### config.mk
export PLATFORM = ihp-sg13g2
export DESIGN_NAME = serial_borrow_lookahead_subtractor
export DESIGN_NICKNAME = d
export VERILOG_FILES = /design/src/rtl/serial_borrow_lookahead_subtractor.sv
export SDC_FILE = /design/constraint.sdc
export NUM_CORES = 1
export LEC_CHECK = 0
export ABC_AREA = 1
export BUFFER_PORTS_ARGS = -buffer_cell sg13g2_buf_2
export CORE_MARGIN = 18
export CORE_UTILIZATION = 50
export DETAILED_ROUTE_END_ITERATION = 10
export PLACE_DENSITY = 0.87
export SYNTH_ARGS = -nofsm -noshare
export SYNTH_HDL_FRONTEND = slang
export SYNTH_SLANG_ARGS = --single-unit
### constraint.sdc
create_clock -name clk -period 1.75 [get_ports clk]
set_input_delay 0.175 -clock clk [delete_from_list [all_inputs] [get_ports clk]]
set_output_delay 0.175 -clock clk [all_outputs]
set_load 0.01 [all_outputs]
### src/rtl/serial_borrow_lookahead_subtractor.sv
// Multi-cycle subtractor: a - b - bin computed CHUNK bits per clock, with
// the chunk borrow carried in a register between cycles.

module serial_borrow_lookahead_cell (
  input  logic ai,
  input  logic bi,
  input  logic brw_in,
  output logic d,
  output logic brw_out
);
  logic g, p;
  assign g       = ~ai & bi;
  assign p       = ~(ai ^ bi);
  assign brw_out = g | (p & brw_in);
  assign d       = ai ^ bi ^ brw_in;
endmodule

module serial_borrow_lookahead_subtractor #(
  parameter int WIDTH = 32,
  parameter int CHUNK = 8
) (
  input  logic             clk,
  input  logic             rst_n,
  input  logic             start,
  input  logic [WIDTH-1:0] a,
  input  logic [WIDTH-1:0] b,
  input  logic             bin,
  output logic             busy,
  output logic             done,
  output logic [WIDTH-1:0] diff,
  output logic             bout,
  output logic             overflow
);
  localparam int N  = WIDTH / CHUNK;
  localparam int KW = (N > 1) ? $clog2(N) : 1;

  typedef enum logic [1:0] {IDLE, RUN, DONE} state_t;

  state_t           state, state_nx;
  logic [WIDTH-1:0] a_q, b_q, res, res_nx;
  logic             brw;
  logic [KW-1:0]    k;
  logic [CHUNK-1:0] ca, cb, cd;
  logic [CHUNK:0]   bc;
  int               base;
  logic             last, accept;

  assign base   = int'(k) * CHUNK;
  assign ca     = a_q[base +: CHUNK];
  assign cb     = b_q[base +: CHUNK];
  assign last   = (base == WIDTH - CHUNK);
  // start is only honoured outside RUN, so DONE can chain straight into the next op
  assign accept = start && (state != RUN);
  assign busy   = (state == RUN);
  assign done   = (state == DONE);
  assign bc[0]  = brw;

  for (genvar i = 0; i < CHUNK; i++) begin : g_cell
    serial_borrow_lookahead_cell u_cell (
      .ai     (ca[i]),
      .bi     (cb[i]),
      .brw_in (bc[i]),
      .d      (cd[i]),
      .brw_out(bc[i+1])
    );
  end

  always_comb begin
    res_nx = res;
    res_nx[base +: CHUNK] = cd;
  end

  always_comb begin
    state_nx = state;
    case (state)
      IDLE:    if (start) state_nx = RUN;
      RUN:     if (last)  state_nx = DONE;
      DONE:    state_nx = start ? RUN : IDLE;
      default: state_nx = IDLE;
    endcase
  end

  always_ff @(posedge clk or negedge rst_n) begin
    if (!rst_n) state <= IDLE;
    else        state <= state_nx;
  end

  always_ff @(posedge clk or negedge rst_n) begin
    if (!rst_n) begin
      a_q      <= '0;
      b_q      <= '0;
      brw      <= 1'b0;
      k        <= '0;
      res      <= '0;
      diff     <= '0;
      bout     <= 1'b0;
      overflow <= 1'b0;
    end else if (accept) begin
      a_q <= a;
      b_q <= b;
      brw <= bin;
      k   <= '0;
      res <= '0;
    end else if (state == RUN) begin
      res <= res_nx;
      brw <= bc[CHUNK];
      k   <= k + 1'b1;
      // outputs only ever see the fully assembled result
      if (last) begin
        diff     <= res_nx;
        bout     <= bc[CHUNK];
        overflow <= (a_q[WIDTH-1] != b_q[WIDTH-1]) && (res_nx[WIDTH-1] != a_q[WIDTH-1]);
      end
    end
  end
endmodule

After elaboration in Yosys (flattened, before gate mapping)
Cells that the tools add are included.

Register bits after elaboration: 135. Input port bits: 68.

Equal/unequal tests: 8. Shift-type cells: 4. Bitwise logic cells: 57. Reduce and logical (&&, ||, !) cells: 6. Add/subtract/negate cells: 2. Multiplexer cells: 11.

Operators by type and width (count): 32-bit 2-to-1 mux (2); 32-bit by 6-bit variable part select with 8-bit output (2); 5-bit negation with 33-bit output (1); 8-bit by 33-bit variable shift with 32-bit output, first input constant (1); 8-bit by 33-bit variable part select with 32-bit output (1); 32-bit bitwise mux (1); 1-bit NOT (17); 1-bit AND (16); 1-bit XOR (16); 2-bit 2-to-1 mux (4); 1-bit bitwise OR (8); 2-bit case mux with 3 select lines (1); 2-bit by 1-bit equality test with 1-bit output, second input constant (2); 2-bit by 1-bit != test with 1-bit output, second input constant (2); 1-bit 2-to-1 mux (3); 3-bit AND reduction (1); 2-bit by 1-bit adder with 2-bit output, second input constant (1); 2-bit equality test, second input constant (1); 1-bit logical AND (2); 2-bit zero test (1); 1-bit != test (2); 2-bit != test, second input constant (1); 2-bit AND reduction (1); 2-bit nonzero test (1).

Longest topological paths before layout
Gate-level depths: netlist of the first run.

Depth in word-level cells: 22. Mapped depth: 26. Depth with buffers taken out: 25.

Hierarchy
Synthesis of the first run repeated with hierarchy kept, for this count alone.

Cells, all modules: 575. Area total of the unflattened synthesis: 11240.9 um2.

By module, submodules not included: serial_borrow_lookahead_subtractor (times used 1, sequential area each 6270.6 um2, area each 10529.6 um2, cells each 487); serial_borrow_lookahead_cell (times used 8, sequential area each 0.0 um2, area each 88.9 um2, cells each 11).

Worst setup path after synthesis of the first run
OpenSTA, ideal clock, no wires.

Path kind: register to register. Start: register k[0]. End: register res[23]. Library setup time: 126 ps. Path buffers: 2. Setup slack: 32 ps. Period minus slack after synthesis: 1718 ps. Stages on the path, launching flop included: 20. Arrival time: 1592 ps. Required time: 1624 ps. Cells stage by stage: dfrbpq_1 buf_16 nor2_2 buf_8 a221oi_1 xor2_1 nand2_2 nand2_2 nand2_2 nand2_2 nand2_2 nand2_2 nand2_2 nand2_2 nand2_2 nand2_2 xnor2_1 nand2_1 o21ai_1 o21ai_1.

Word-level cells in the longest chain between the ends: 22. Elaborated cells between the ends (all ways): 59. Classes of those cells: add/sub (1); shift (4); mux (3); bitwise (51).

Ends and longest elaborated chain: start, declared (line 42) `logic [KW-1:0] k;`; start signal, assigned (line 107) `k <= k + 1'b1;`; 32-bit by 6-bit variable part select with 8-bit output (on tied branches) (line 49, 50); 1-bit XOR (line 13, 15); 1-bit NOT (line 13) `assign p = ~(ai ^ bi);`; 1-bit AND (line 14) `assign brw_out = g | (p & brw_in);`; 1-bit bitwise OR (line 14); 1-bit AND (line 14); 1-bit bitwise OR (line 14); 1-bit AND (line 14); [6 not listed]; 1-bit bitwise OR (line 14); 1-bit AND (line 14); 1-bit bitwise OR (line 14); 1-bit XOR (line 15) `assign d = ai ^ bi ^ brw_in;`; 8-bit by 33-bit variable part select with 32-bit output (line 70) `res_nx[base +: CHUNK] = cd;`; 32-bit bitwise mux * (line 70); 32-bit 2-to-1 mux * (line 104) `end else if (state == RUN) begin`; 32-bit 2-to-1 mux * (line 98) `end else if (accept) begin`; end signal, assigned (line 105) `res <= res_nx;`; end, declared (line 40) `logic [WIDTH-1:0] a_q, b_q, res, res_nx;`.

Mark *: on every way between the ends. The rest lies on a longest branch, timed or not. The select of a mux whose other input is x is not followed. A chain may end at the register's enable or synchronous reset.

Worst setup path in the final report of the first run
Start: register k[1]. End: register overflow.

Word-level cells in the longest chain between the ends: 22. Elaborated cells between the ends (all ways): 61. Classes of those cells: add/sub (1); eq/ne (2); shift (4); mux (1); bitwise (51); reduce/logical (2).

Ends and longest elaborated chain: 32-bit by 6-bit variable part select with 8-bit output (on tied branches) (line 49, 50); 1-bit XOR (line 13, 15); 1-bit NOT (line 13); 1-bit AND (line 14); 1-bit bitwise OR (line 14); 1-bit AND (line 14); 1-bit bitwise OR (line 14); 1-bit AND (line 14); [6 not listed]; 1-bit bitwise OR (line 14); 1-bit AND (line 14); 1-bit bitwise OR (line 14); 1-bit XOR (line 15); 8-bit by 33-bit variable part select with 32-bit output (line 70); 32-bit bitwise mux (line 70); 1-bit != test (line 112) `overflow <= (a_q[WIDTH-1] != b_q[WIDTH-1]) && (res_nx[WIDTH-1] != a_q[WIDTH-1]);`; 1-bit logical AND (line 112); end signal, assigned (line 112); end, declared (line 32) `output logic overflow`.

Several ways; a longest one is shown, not always the timed one.

==> Implementation_results.wiki, run 1 <==
{| class="wikitable"
! Metric !! Value
|-
| Number of violations of the max-capacitance limit || 0
|-
| Top FF cell, synth || dfrbpq_1
|-
| Most area-consuming cells after synthesis || dfrbpq_1 (59%), mux2_1 (11%), nand2_1 (8.2%), o21ai_1 (7.5%), a22oi_1 (1.7%)
|-
| Worst reg2reg setup slack || -0.34 ns
|-
| Netlist area before placement || 10,600 sq um
|-
| Yosys synthesis warning count || 1
|-
| Final max-slew violation count || 0
|-
| Count of unresolved DRC violations after routing || 0
|-
| Metal2 Usage GRT || 0.272
|-
| Unique cell type count in the Yosys netlist || 28
|-
| Logic depth of the worst register-to-register path || 24
|-
| Global route total overflow || 0
|-
| Average vias per placed instance || around 6.4
|-
| Reg-to-Reg Start || k[1]
|-
| Worst-path maximum fanout || 8
|-
| Most utilized layer in the global route result || Metal2
|-
| Clock slew at reported path FFs || 0.02 ns
|-
| Clock tree from TritonCTS || built
|-
| Max-fanout violation count || 1
|-
| CTS H-Tree Depth || 5
|-
| Leading area contributor after synthesis || dfrbpq_1
|-
| Proportion of netlist area held by the largest area contributor || 0.592
|-
| Die Span X || approximately 180 um
|-
| Status || finished, violations left
|-
| Actual slew at the worst max-slew pin || between 0.3 and 0.4 ns
|-
| Maximum number of pins on one net before global-route repair || 17
|-
| Number of antenna-violating nets in the routed design || 0
|-
| Total Nets Final || 917
|-
| First-pass GRT wire length || around 39 mm
|-
| Clk sinks || 128
|-
| Layout fillers || a little over 800
|-
| Number of instances in the synthesized netlist || approximately 550
|-
| Core Footprint || 20,800 sq um
|-
| RSZ-0062 raised after global routing || yes
|-
| Later-pin clock latency in the skew report || roughly 0.36 ns
|-
| Full die area || 32,900 sq um
|-
| Worst slew margin || 0.868
|-
| R2r endpoint || overflow
|-
| Placed wire-length estimate after detailed placement || 16.4 mm
|-
| Element type at the critical path start || register
|-
| Syn_area_per_cell || between 15 and 20 sq um
|-
| Worst setup path endpoint || overflow
|-
| Drt first-iter violations || 442
|-
| Class of the worst hold path || input port to register
|-
| Portion of the post-synthesis area used by sequential elements || 0.592
|-
| Number of flip-flops and latches in the synthesized netlist || 128
|-
| Post-synth net total || 616
|-
| Clock root buffer || buf_8
|-
| Hold depth || 2
|-
| Count of input and output buffers || 103
|-
| Final RePlAce weighted congestion || 0.553
|-
| Commonest cells in the synthesized netlist || dfrbpq_1 (128), nand2_1 (120), o21ai_1 (87)
|-
| Hold slack final || approximately 0.017 ns
|-
| TritonRoute pass-1 iters || 4
|-
| Tap cell count || 0
|-
| Metal3 GRT Util || 0.150
|-
| Number of global-route vias before repair || between 5,000 and 6,000
|-
| Required time worst endpoint || 1.99 ns
|-
| Inserted Clock Buffers || 49
|-
| Die height || 182 um
|-
| Global router's overall resource usage || 0.103
|-
| Clock Tree Buf Depth || 3
|-
| Arrival @ worst endpoint || 2.33 ns
|-
| Nature of the critical path endpoint || register
|-
| Time the worst path needs with I/O delays and setup || around 2.1 ns
|-
| Number of vias after detailed routing || around 5,400
|-
| Layout cell share with drive strength beyond 1 || 0.257
|-
| Starting density of the core || 0.508
|-
| Final count of hold timing violations || 0
|-
| Number of antenna repair diodes || 0
|-
| # rows || 38
|-
| Post-layout worst setup margin || -0.342 ns
|-
| Failing checks || max-fanout violations, negative setup slack
|-
| Top-Level Pins || 104
|-
| Worst clock skew on the final layout || 0.00754 ns
|-
| Most frequently used cell type in the post-synthesis netlist || dfrbpq_1
|-
| Number of antenna violations at the first check in global routing || 0
|-
| Area Overhead vs Synth || 38.3%
|-
| Worst setup path class || register to register
|-
| Final period utilization || 1.20
|-
| Detailed Route WL || 26.1 mm
|-
| Final Setup Violations || 48
|-
| Fmax || about 0.48 GHz
|-
| Average wire length per cell after detail routing || roughly 31 um
|-
| Worst setup path startpoint || k[1]
|-
| Metal4 global-route usage || 0.00668
|}
[per-stage QoR]
step / util / worst slack (ns) / area (sq um) / TNS (ns) / cells
after floorplan: - / 0.0321 / 10600 / 0 / 548
after global placement: 0.573 / -0.0675 / 11900 / -0.477 / 713
after detailed placement: 0.573 / -0.195 / 11900 / -2.65 / 713
after CTS: 0.688 / -0.158 / 14300 / -4.46 / 831
after global routing: 0.703 / -0.475 / 14600 / -16.25 / 847
final: 0.703 / -0.342 / 14600 / -10.34 / 847
[critical path, cell delays in order (launching register included)]
cell and delay [ns]:
dfrbpq_1 0.18, buf_8 0.09, buf_1 0.10, nand3_1 0.08, nand2_2 0.07, nor2_2 0.09, nor2_2 0.06, o21ai_1 0.14
nand2_2 0.08, nand2_2 0.06, nand2_2 0.08, nand2_2 0.05, nand2_2 0.06, nand2_2 0.05, nand2_2 0.05, nand2_2 0.05
nand2_2 0.05, nand2_2 0.04, nand2_2 0.06, buf_1 0.08, nand3_1 0.04, nand3_1 0.13, nand3_1 0.07, nand3_1 0.13
nand2_1 0.06
[layout make-up]
class | instances | area, sq um | share of cell area
multi-input cells | 363 | 3860 | 0.264
repair buffers | 283 | 2840 | 0.194
flip-flops and latches | 128 | 6270 | 0.429
inverters | 24 | 165 | 0.0113
clock buffers | 49 | 1500 | 0.103
[sequential cells by signal (all words and copies together) (netlist names)]
signal and cells:
a_q 32, b_q 32, diff 32, res 25, k 2, state 2, bout 1, brw 1
overflow 1
[how the worst min path moves through the flow]
| stage | startpoint | end | slack, ns |
|---|---|---|---|
| final | b[31] | b_q[31] | 0.02 |
| after global routing | b[31] | b_q[31] | 0.0002 |
| after global placement | state[0] | state[0] | 0.27 |
| after floorplan | state[0] | state[0] | 0.26 |
| after CTS | b[19] | b_q[19] | 0.00001 |
| after detailed placement | state[0] | state[0] | 0.28 |
[cells in the final DEF (no fill, tap or decap), drive strengths merged, types with 2 or more instances in the layout]
cell,n
inv,24
and2,3
nand3,12
xnor2,4
buf,284
nand2b,10
dlygate4sd3,48
o21ai,87
nor2,12
a221oi,4
nand2,135
a22oi,17
dfrbpq,128
or2,3
mux2,62
a21oi,2
xor2,9
[repair_timing]
item | CTS | global route
gates resized for setup | 11 | 20
pin swaps | 10 | 21
hold endpoints to repair | 38 | 10
setup endpoints to repair | 29 | 56
hold buffers | 38 | 10
setup buffers | 34 | 21
[metal layers]
| metal | routed length [um] | share of wire |
|---|---|---|
| Metal4 | 1600 | 0.062 |
| Metal2 | 13800 | 0.53 |
| Metal5 | 0 | 0 |
| Metal3 | 10700 | 0.41 |
[cell families (layout without fill, tap and decap cells)]
group / after synthesis / after routing / share of synthesized area
and+or+nand+nor: 178 / 178 / 0.134
DFF: 128 / 128 / 0.592
AOI/OAI and AO/OA: 110 / 110 / 0.0992
muxes: 62 / 62 / 0.106
buffers and inverters: 57 / 356 / 0.0499
xor gates and xnor gates: 13 / 13 / 0.0178
Power of run 1 is left out: the tool's default activity adds up to more than one toggle a clock period on the data nets, which glitch-free logic cannot reach.
==> run 2: changes to the inputs <==
--- a/config.mk
+++ b/config.mk
@@ -7,10 +7,14 @@
 export LEC_CHECK = 0
 export ABC_AREA = 1
 export BUFFER_PORTS_ARGS = -buffer_cell sg13g2_buf_2
+export CAP_MARGIN = 20
+export CELL_PAD_IN_SITES_DETAIL_PLACEMENT = 2
+export CELL_PAD_IN_SITES_GLOBAL_PLACEMENT = 2
+export CORE_ASPECT_RATIO = 1.2
 export CORE_MARGIN = 18
-export CORE_UTILIZATION = 50
+export CORE_UTILIZATION = 35
 export DETAILED_ROUTE_END_ITERATION = 10
-export PLACE_DENSITY = 0.87
+export PLACE_DENSITY = 0.88
 export SYNTH_ARGS = -nofsm -noshare
 export SYNTH_HDL_FRONTEND = slang
 export SYNTH_SLANG_ARGS = --single-unit
==> Implementation_results.wiki, run 2 (synthesis gave the netlist of run 1 again) <==
{| class="wikitable"
! Metric !! Value
|-
| Total Nets Final || 937
|-
| Time the worst path needs with I/O delays and setup || around 2.3 ns
|-
| Average vias per placed instance || 6.13
|-
| Worst clock skew on the final layout || about 0.010 ns
|-
| Number of violations of the max-capacitance limit || 0
|-
| Global router's overall resource usage || 0.0944
|-
| Detailed Route WL || 32.0 mm
|-
| Required time worst endpoint || roughly 2.0 ns
|-
| Layout cell share with drive strength beyond 1 || 0.294
|-
| Element type at the critical path start || register
|-
| Number of antenna repair diodes || 0
|-
| Clock Tree Buf Depth || 3
|-
| Final period utilization || 1.30
|-
| CTS H-Tree Depth || 5
|-
| Arrival @ worst endpoint || 2.51 ns
|-
| Die height || between 200 and 250 um
|-
| Failing checks || max-fanout violations, negative setup slack
|-
| Clock slew at reported path FFs || 0.03 ns
|-
| Global route total overflow || 0
|-
| Core Footprint || around 30,000 sq um
|-
| Nature of the critical path endpoint || register
|-
| Worst slew margin || 0.815
|-
| Max-fanout violation count || 1
|-
| Number of antenna-violating nets in the routed design || 0
|-
| Status || finished, violations left
|-
| Drt first-iter violations || around 280
|-
| Post-layout worst setup margin || -0.529 ns
|-
| TritonRoute pass-1 iters || 4
|-
| Finished layout cell area || roughly 15,000 sq um
|-
| Commonest cells after routing, fill and taps aside || dfrbpq_1 (126), buf_2 (124), buf_1 (109)
|-
| Placement Cell Area || 12,100 sq um
|-
| Final count of hold timing violations || 0
|-
| Most common library cell in the layout ignoring fill and taps || dfrbpq_1
|-
| Tap cell count || 0
|-
| Worst setup path class || register to register
|-
| Average wire length per cell after detail routing || 36.9 um
|-
| Number of antenna violations at the first check in global routing || 0
|-
| Number of global-route vias before repair || 5,789
|-
| Starting density of the core || 0.354
|-
| Final RePlAce weighted congestion || 0.527
|-
| Final max-slew violation count || 0
|-
| Count of unresolved DRC violations after routing || 0
|-
| Number of vias after detailed routing || around 5,300
|-
| Area Overhead vs Synth || 41.9%
|-
| Layout fillers || 1,785
|-
| RSZ-0062 raised after global routing || yes
|-
| Later-pin clock latency in the skew report || 0.37 ns
|-
| First-pass GRT wire length || 46.6 mm
|-
| Inserted Clock Buffers || 49
|-
| Actual slew at the worst max-slew pin || approximately 0.46 ns
|-
| Worst-path maximum fanout || 8
|-
| Fmax || around 0.44 GHz
|-
| Placed wire-length estimate after detailed placement || 20.2 mm
|-
| Class of the worst hold path || input port to register
|-
| Maximum number of pins on one net before global-route repair || 17
|-
| Clk sinks || roughly 130
|-
| Final core occ || 0.502
|-
| Clock root buffer || buf_8
|-
| Final Setup Violations || 45
|-
| Count of input and output buffers || 103
|-
| # rows || 50
|-
| Top-Level Pins || 104
|-
| Die Span X || between 150 and 200 um
|-
| Registers with the most flip-flops || a_q x32, b_q x32, diff x32
|-
| Full die area || 44,100 sq um
|-
| Clock tree from TritonCTS || built
|}
run 2: cell count changes in the layout (fill, tap and decap cells not counted), sizes merged:
cell and change:
buf +16, dlygate4sd3 +4
run 2: stage by stage:
step                      setup TNS [ns]  hold WS (ns)  worst slack [ns]  cells
final                             -12.07        0.0178            -0.529    867
after global routing              -18.26    -0.0000395            -0.678    867
after CTS                          -7.07      0.000674            -0.313    843
after detailed placement           -7.74         0.282            -0.341    732
after global placement             -1.51         0.280            -0.141    732
after floorplan                        0         0.263            0.0321    548
run 2: final cells by class:
class,instances,area [sq um],share of cell area
clock buffers,49,1500,0.100
repair buffers,303,3150,0.210
multi-input cells,363,3930,0.261
flip-flops and latches,128,6270,0.418
inverters,24,161,0.0108
run 2: critical path: stages (launching register included):
cell	delay, ns
dfrbpq_2	0.25
nor2_2	0.08
buf_8	0.10
buf_1	0.08
nand2_2	0.05
nand2_2	0.06
nor2_2	0.11
nor2_2	0.07
o21ai_1	0.14
nand2_2	0.09
nand2_2	0.05
nand2_2	0.06
nand2_2	0.05
nand2_2	0.06
nand2_2	0.05
nand2_2	0.06
nand2_2	0.05
nand2_2	0.05
nand2_2	0.05
nand2_2	0.06
nand2_2	0.05
xnor2_1	0.16
buf_1	0.11
nand2_1	0.05
o21ai_1	0.09
o21ai_1	0.11
run 2: path summary, 6_finish.rpt:
kind                            end      from  cells after the start  slack [ns]
max                         res[15]      k[0]                     25       -0.53
min                         a_q[19]     a[19]                      2        0.02
max reg2reg                 res[15]      k[0]                     25       -0.53
min reg2reg                diff[13]  diff[13]                      2        0.29
max in group asynchronous   b_q[23]     rst_n                      3        1.08
min in group asynchronous  diff[14]     rst_n                      1        0.05
run 2: timing repair:
item | in CTS | in global routing
gates resized for setup | 32 | 28
setup buffers | 18 | 27
hold buffers | 46 | 6
endpoints found under the hold margin | 46 | 6
endpoints found under the setup margin | 44 | 57
pin swaps | 18 | 29
run 2: metal layers:
layer | vias up | global-route usage | wire length (um)
Metal5 | - | 0 | 29
Metal4 | 2 | 0.00314 | 848
Metal3 | 76 | 0.127 | 12100
Metal2 | 2633 | 0.265 | 19100
Metal1 | 2604 | - | -
Power of run 2 is left out for the same reason.
